## config.mk

```make
export PLATFORM = ihp-sg13g2
export DESIGN_NAME = i2s_volume_scaler
export DESIGN_NICKNAME = d
export VERILOG_FILES = /design/src/rtl/i2s_volume_scaler.sv
export SDC_FILE = /design/constraint.sdc
export NUM_CORES = 1
export LEC_CHECK = 0
export BUFFER_PORTS_ARGS = -buffer_cell sg13g2_buf_1
export CAP_MARGIN = 20
export CORE_ASPECT_RATIO = 1.1
export CORE_MARGIN = 22
export CORE_UTILIZATION = 55
export DETAILED_ROUTE_END_ITERATION = 16
export GPL_ROUTABILITY_DRIVEN = 0
export PLACE_DENSITY = 0.72
export SLEW_MARGIN = 20
export SYNTH_ARGS = -nofsm -noshare
export SYNTH_HDL_FRONTEND = slang
export SYNTH_SLANG_ARGS = --single-unit
```

## constraint.sdc

```tcl
create_clock -name CLOCK -period 2.8 [get_ports CLOCK]
set_input_delay 0.28 -clock CLOCK [delete_from_list [all_inputs] [get_ports CLOCK]]
set_output_delay 0.28 -clock CLOCK [all_outputs]
set_load 0.005 [all_outputs]
```

## src/rtl/i2s_volume_scaler.sv

```systemverilog
// i2s_volume_scaler: I2S slave rx -> Q2.6 gain with saturation/mute -> I2S tx, one frame latency.
// All codec pins are oversampled in the CLOCK domain through 2-FF synchronisers.
module i2s_volume_scaler #(
    parameter int DATA_W = 16,
    parameter int GAIN_W = 8,
    parameter logic [GAIN_W-1:0] GAIN_RST = 8'h40
) (
    input  logic              CLOCK,
    input  logic              RESET,
    input  logic              AUD_BCLK,
    input  logic              AUD_ADCLRCK,
    input  logic              AUD_ADCDAT,
    input  logic [GAIN_W-1:0] GAIN,
    input  logic              MUTE,
    output logic              AUD_DACDAT,
    output logic              SAMPLE_VALID,
    output logic              CLIP
);
    localparam int PW = DATA_W + GAIN_W + 1;
    localparam int FRAC = GAIN_W - 2;
    localparam int CW = 6;
    localparam logic [CW-1:0] LAST = CW'(DATA_W);

    logic [1:0] bclk_sy, lrck_sy, dat_sy, warm;
    logic bclk_d, lrck_d;
    logic bclk_s, lrck_s, dat_s, ready, rise, fall, lr_chg, lr_fall;

    assign bclk_s = bclk_sy[1];
    assign lrck_s = lrck_sy[1];
    assign dat_s = dat_sy[1];
    // strobes stay quiet until the synchronisers hold real pin levels, so no false edge after reset
    assign ready = warm == 2'd3;
    assign rise = ready & bclk_s & ~bclk_d;
    assign fall = ready & ~bclk_s & bclk_d;
    assign lr_chg = ready & (lrck_s ^ lrck_d);
    assign lr_fall = lr_chg & ~lrck_s;

    always_ff @(posedge CLOCK or negedge RESET) begin
        if (!RESET) begin
            bclk_sy <= '0;
            lrck_sy <= '0;
            dat_sy <= '0;
            bclk_d <= 1'b0;
            lrck_d <= 1'b0;
            warm <= '0;
        end else begin
            bclk_sy <= {bclk_sy[0], AUD_BCLK};
            lrck_sy <= {lrck_sy[0], AUD_ADCLRCK};
            dat_sy <= {dat_sy[0], AUD_ADCDAT};
            bclk_d <= bclk_s;
            lrck_d <= lrck_s;
            warm <= warm + {1'b0, warm != 2'd3};
        end
    end

    logic [CW-1:0] rx_cnt;
    logic [DATA_W-2:0] rx_sr;
    logic [DATA_W-1:0] sample;
    logic locked, in_data, done;

    assign in_data = locked && rise && !lr_chg && rx_cnt != '0 && rx_cnt <= LAST;
    assign done = in_data && rx_cnt == LAST;
    assign sample = {rx_sr, dat_s};

    always_ff @(posedge CLOCK or negedge RESET) begin
        if (!RESET) begin
            rx_cnt <= '0;
            rx_sr <= '0;
            locked <= 1'b0;
        end else begin
            if (lr_chg) begin
                rx_cnt <= '0;
                locked <= 1'b1;
            end else if (rise && rx_cnt != '1) begin
                rx_cnt <= rx_cnt + CW'(1);
            end
            if (in_data) rx_sr <= sample[DATA_W-2:0];
        end
    end

    logic [GAIN_W-1:0] gain_act;
    logic mute_act;

    always_ff @(posedge CLOCK or negedge RESET) begin
        if (!RESET) begin
            gain_act <= GAIN_RST;
            mute_act <= 1'b0;
        end else if (lr_fall) begin
            gain_act <= GAIN;
            mute_act <= MUTE;
        end
    end

    logic signed [PW-1:0] prod, q;
    logic [PW-DATA_W:0] hi;
    logic [DATA_W-1:0] sat, res, tx_left, tx_right;
    logic v1, ch1, m1, ovf;

    assign q = prod >>> FRAC;
    assign hi = q[PW-1:DATA_W-1];
    // the result fits only if every bit above the sign position agrees with it
    assign ovf = !((&hi) || !(|hi));
    assign sat = q[PW-1] ? {1'b1, {(DATA_W-1){1'b0}}} : {1'b0, {(DATA_W-1){1'b1}}};
    assign res = m1 ? '0 : ovf ? sat : q[DATA_W-1:0];

    always_ff @(posedge CLOCK or negedge RESET) begin
        if (!RESET) begin
            prod <= '0;
            v1 <= 1'b0;
            ch1 <= 1'b0;
            m1 <= 1'b0;
            SAMPLE_VALID <= 1'b0;
            CLIP <= 1'b0;
            tx_left <= '0;
            tx_right <= '0;
        end else begin
            v1 <= done;
            if (done) begin
                prod <= PW'($signed(sample)) * PW'($signed({1'b0, gain_act}));
                ch1 <= lrck_s;
                m1 <= mute_act;
            end
            SAMPLE_VALID <= v1;
            CLIP <= v1 && !m1 && ovf;
            if (v1 && ch1) tx_right <= res;
            if (v1 && !ch1) tx_left <= res;
        end
    end

    logic [DATA_W-1:0] tx_sr;

    // zero-filling shift-out drives 0 once all DATA_W bits of the channel are gone
    always_ff @(posedge CLOCK or negedge RESET) begin
        if (!RESET) begin
            tx_sr <= '0;
            AUD_DACDAT <= 1'b0;
        end else if (lr_chg) begin
            tx_sr <= lrck_s ? tx_right : tx_left;
            AUD_DACDAT <= 1'b0;
        end else if (fall) begin
            AUD_DACDAT <= tx_sr[DATA_W-1];
            tx_sr <= {tx_sr[DATA_W-2:0], 1'b0};
        end
    end
endmodule

```

# After elaboration in Yosys (flattened, before gate mapping)
# Index checks and enable logic that the tools add are counted.
# totals
register_bits	120
in_bits	14
output_inout_bits	3
wordCells	70
# op_classes
addsub	2
n_mul	1
n_lt_le_gt_ge	1
eq_ne	4
mux	10
bitwise	10
reduce_logical	21
# op_table
op	n
16-bit 2-to-1 mux	6
16-bit by 9-bit multiplier with 25-bit output	1
6-bit 2-to-1 mux	2
1-bit logical AND	10
6-bit by 1-bit adder with 6-bit output, second input constant	1
1-bit bitwise AND	6
6-bit by 5-bit == test with 1-bit output, second input constant	1
6-bit by 5-bit less-or-equal comparator with 1-bit output, second input constant	1
6-bit != test, second input constant	1
6-bit nonzero test	1
1-bit zero test	5
4-bit AND reduction	1
2-bit nonzero test	2
4-bit OR reduction	1
1-bit inverter	3
2-bit by 1-bit adder with 2-bit output	1
2-bit == test, second input constant	1
1-bit 2-to-1 mux	2
2-bit != test, second input constant	1
1-bit logical OR	1
1-bit bitwise XOR	1

# Depth between registers and ports, before layout
# depth
depth_word	8
ltp_mapped	23
mapped_depth_nobuf	19

# Worst setup path after synthesis
# No wires, ideal clock.
# synth_path
path_kind	reg-to-reg
start	reg gain_act[2]
end	reg prod[19]
setup_ns	0.128
arrival_time_ns	2.814
required_ns	2.672
setup_slack_ns	-0.142
stages_incl_launch_ff	22
n_path_buf	2
synth_period_minus_slack_ns	2.942
path_cell_list	dfrbpq_1 buf_16 buf_8 a22oi_1 o21ai_1 xor2_1 xnor2_1 a22oi_1 a221oi_1 xor2_1 a221oi_1 or4_1 o21ai_1 nand3_1 a221oi_1 nor3_2 o21ai_1 a21oi_1 a221oi_1 o21ai_1 xnor2_1 o21ai_1
# synth_between
elab_chain_cells	1
# synth_rtl
element	line_no	rtl
start, declared	81	logic [GAIN_W-1:0] gain_act;
start signal, assigned	86	gain_act <= GAIN_RST;
start signal, assigned	89	gain_act <= GAIN;
16-bit by 9-bit multiplier with 25-bit output	119	prod <= PW'($signed(sample)) * PW'($signed({1'b0, gain_act}));
end signal, assigned	119	
end, declared	94	logic signed [PW-1:0] prod, q;
# Every way passes these cells.
# A chain may end at the register's enable or synchronous reset.

# Worst setup path after layout
# layout_path
start	reg gain_act[0]
end	reg prod[19]
# Same word-level chain as after synthesis.

==> run_results.csv <==
group,metric,value,unit
critical_path,critPathArrivalTime,3.57,ns
drt,drtPass1Iterations,5,
floorplanning,taps,0,
floorplanning,die_h,239.4,um
logic_synthesis,post_synth.cell_area_avg,13.13,um^2
timing,fin_crit_sh,1.186,
drt,dr.first_iter.drc_count,651,
final_layout,fillCellCount,1691,
global_routing,grt_pass1_wl,65.21,mm
timing,fin_worst_skew,0.02253,ns
logic_synthesis,yosys_warnings,1,
flow_run,timing.max_cap.violations,0,
cts,cts_sinks,113,
timing,worstMarginPinSlew,0.6499,ns
outcome,run_status,"finished, violations left",
final_layout,final_cells,1984,
power,vdd.ir_drop.worst,0.01332,V
final_layout,finalNetCount,1985,
timing,number_of_pins_with_negative_max_slew_slack_in_the_final_report,0,
timing,rsz_0062_raised_after_global_routing,"true",
final_layout,multiInputGateArea,12240,um^2
critical_path,cp.required,3.05,ns
timing,max_clock_freq,301.3,MHz
timing,finalHoldViolCount,0,
global_routing,grt_pass1_vias,11190,
timing,worst_slew_margin_rel,0.7408,
worst_hold_path,worstHoldPathType,"input pin to register",
logic_synthesis,synthesis.area,19090,um^2
cts,path_clk_slew,0.02,ns
cts,latest_clock_arrival_within_the_worst_skew_pair,0.38,ns
cts,cts.htree.levels,5,
cts,clk_path_buf_depth,3,
cts,cts_tree,"done",
floorplanning,core_area,34150,um^2
critical_path,critical_path_peak_fanout,8,
final_layout,area_used_by_sequential_logic_in_the_layout,5554,um^2
logic_synthesis,yosysSeqAreaShare,0.2901,
timing,setup_ws,-0.5194,ns
final_layout,insertedDiodeCount,0,
timing,finalCriticalPeriod,3.319,ns
cts,clock-root-buffer,"sg13g2_buf_8",
critical_path,critical_path.endpoint_type,"register",
cts,cts_inserted_buffers,49,
logic_synthesis,synth.distinct_cells,33,
drt,final_antenna_net_count,0,
floorplanning,start_util,0.5590,
critical_path,startpoint_type,"register",
drt,via_count,11580,
floorplanning,fp.dieW,221.6,um
global_routing,track_usage,0.1007,
global_routing,antenna_violations_before_repair,0,
final_layout,final_layout_size_suffix_gt1_frac,0.09829,
drt,route.final.wire_length,40.03,mm
floorplanning,fp.dieArea,53050,um^2
timing,drv_fanout,1,
power,static-leakage-power,0.7722,uW
floorplanning,std_cell_rows,51,
final_layout,most_common_cell_after_layout_fill_and_taps_aside,"sg13g2_buf_1",
outcome,violations,"fanout limit, setup timing",
final_layout,post-route-util,0.7116,
placed_design,half_perimeter_wire_length_after_detailed_placement,29.27,mm
timing,report.final.setup_viol,10,
drt,post-route-drc-count,0,
placed_design,dp.cells,1827,
global_routing,grt_remaining_overflow,0,
power,power_density,239.8,nW/um^2
final_layout,most-common-layout-cells,"476 x sg13g2_buf_1, 256 x sg13g2_nand2_1, 213 x sg13g2_o21ai_1",
global_routing,maximum_number_of_pins_on_one_net_before_global_route_repair,17,
drt,avgViaCountPerCell,5.836,
logic_synthesis,syn_nets,1468,
placed_design,placement.io_buffers,16,
critical_path,critPathKind,"register to register",
logic_synthesis,synth_seq_cells,113,
drt,wl_per_cell,20.18,um
logic_synthesis,syn_inst,1454,
final_layout,area_growth_syn_to_layout,27.30,%
floorplanning,io-pin-count,17,
placed_design,dpl_worst_slack,-0.4041,ns
## cells by family (layout without fill, tap and decap cells)
family,Yosys count,count (layout),share of synthesized area
xor+xnor,206,206,0.1567
compound gates,376,376,0.1928
flops,113,113,0.2901
buf+inv,147,677,0.07596
mux,36,36,0.03423
simple gates,576,576,0.2502
## path summary, 6_finish.rpt
path                                         start                      end  slack, ns  depth (start not counted)
max in group asynchronous                    RESET   tx_left[3]$_DFFE_PN0P_       1.77                          4
min                                        GAIN[7]  gain_act[7]$_DFFE_PN0P_       0.09                          2
max reg2reg                gain_act[0]$_DFFE_PN0P_     prod[19]$_DFFE_PN0P_      -0.52                         26
min in group asynchronous                    RESET     tx_sr[7]$_DFFE_PN0P_       0.28                          1
min reg2reg                   bclk_sy[0]$_DFF_PN0_     bclk_sy[1]$_DFF_PN0_       0.19                          0
max                        gain_act[0]$_DFFE_PN0P_     prod[19]$_DFFE_PN0P_      -0.52                         26
## routing by layer
metal,global-route usage,vias up,wire [um]
Metal1,-,6075,-
Metal2,0.2615,5095,21520
Metal3,0.1485,397,15920
Metal4,0.005032,12,2514
Metal5,0,-,77
## power by group
part           internal, uW  switching [uW]  total [uW]
logic                   521             615        1140
clock network          1710             690        2400
registers              2260            37.6        2290
## cell usage after synthesis
| cell type | n | area [um^2] |
|---|---|---|
| sg13g2_buf_16 | 2 | 90.72 |
| sg13g2_nor3_1 | 28 | 254.0 |
| sg13g2_nand4_1 | 32 | 348.4 |
| sg13g2_inv_1 | 37 | 201.4 |
| sg13g2_or2_1 | 23 | 208.7 |
| sg13g2_nor2_1 | 88 | 638.7 |
| sg13g2_nand2_1 | 263 | 1909 |
| sg13g2_mux2_1 | 36 | 653.2 |
| sg13g2_nor2b_1 | 17 | 154.2 |
| sg13g2_nor3_2 | 1 | 16.33 |
| sg13g2_a221oi_1 | 20 | 290.3 |
| sg13g2_nor4_1 | 6 | 65.32 |
| sg13g2_nand3b_1 | 13 | 165.1 |
| sg13g2_o21ai_1 | 213 | 1932 |
| sg13g2_and2_1 | 20 | 181.4 |
| sg13g2_dfrbpq_1 | 113 | 5536 |
| sg13g2_and3_1 | 4 | 50.80 |
| sg13g2_nand3_1 | 26 | 235.9 |
| sg13g2_a21oi_2 | 2 | 29.03 |
| sg13g2_buf_1 | 63 | 457.2 |
| sg13g2_buf_4 | 11 | 159.7 |
| sg13g2_or3_1 | 5 | 63.50 |
| sg13g2_nand2_2 | 8 | 87.09 |
| sg13g2_nand2b_1 | 39 | 353.8 |
| sg13g2_buf_2 | 18 | 163.3 |
| sg13g2_or4_1 | 1 | 14.52 |
| sg13g2_a21oi_1 | 77 | 698.5 |
| sg13g2_xnor2_1 | 152 | 2206 |
| sg13g2_a21o_1 | 19 | 241.3 |
| sg13g2_xor2_1 | 54 | 783.8 |
| sg13g2_and4_1 | 2 | 29.03 |
| sg13g2_a22oi_1 | 45 | 488.2 |
| sg13g2_buf_8 | 16 | 377.4 |
## metrics by stage
step / cell area, um^2 / TNS, ns / total power (uW) / hold slack (ns)
CTS: 23950 / -1.915 / 5798 / 0.03040
detailed placement: 21660 / -1.619 / 3350 / 0.1845
finish: 24300 / -3.202 / 5827 / 0.09059
floorplan: 19140 / -0.1485 / 3033 / 0.1836
global route: 24300 / -5.765 / 6066 / 0.01622
global placement: 21660 / -1.132 / 3327 / 0.1846
## sequential cells by signal (all words and copies together) (netlist names)
| register | count |
|---|---|
| prod | 18 |
| tx_left | 16 |
| tx_right | 16 |
| tx_sr | 16 |
| rx_sr | 15 |
| gain_act | 8 |
| rx_cnt | 6 |
| bclk_sy | 2 |
| dat_sy | 2 |
| lrck_sy | 2 |
| warm | 2 |
| AUD_DACDAT | 1 |
| CLIP | 1 |
| SAMPLE_VALID | 1 |
| bclk_d | 1 |
| ch1 | 1 |
| locked | 1 |
| lrck_d | 1 |
| m1 | 1 |
| mute_act | 1 |
| v1 | 1 |
## repair_timing
item / 4_1_cts / 5_1_grt
setup buffers: 74 / 34
pin swaps: 39 / 69
endpoints found under the hold margin: 3 / 1
endpoints found under the setup margin: 6 / 13
resized for setup: 25 / 49
hold buffers: 3 / 1
## critical path, cell delays in order, from the launching register on
cell and delay, ns:
sg13g2_dfrbpq_2 0.22, sg13g2_buf_8 0.10, sg13g2_nand2_1 0.09, sg13g2_xor2_1 0.15, sg13g2_xnor2_1 0.21, sg13g2_a21oi_2 0.11, sg13g2_o21ai_1 0.15, sg13g2_nand3_1 0.13
sg13g2_buf_1 0.10, sg13g2_a221oi_1 0.16, sg13g2_buf_2 0.13, sg13g2_nand2_2 0.06, sg13g2_a221oi_1 0.18, sg13g2_buf_2 0.13, sg13g2_o21ai_1 0.07, sg13g2_o21ai_1 0.10
sg13g2_buf_2 0.11, sg13g2_a221oi_1 0.08, sg13g2_buf_2 0.12, sg13g2_nor3_2 0.13, sg13g2_buf_1 0.11, sg13g2_nor3_2 0.04, sg13g2_and2_1 0.09, sg13g2_a221oi_1 0.15
sg13g2_o21ai_1 0.09, sg13g2_xnor2_1 0.10, sg13g2_o21ai_1 0.08
## area by class of cell
cell class	instances	share of cell area
multi-input cells	1194	0.5038
inverters	37	0.008364
clock buffers	49	0.06191
flip-flops and latches	113	0.2286
clock inverters	15	0.003360
repair buffers	576	0.1939
Power figures use the tool's default switching activity.
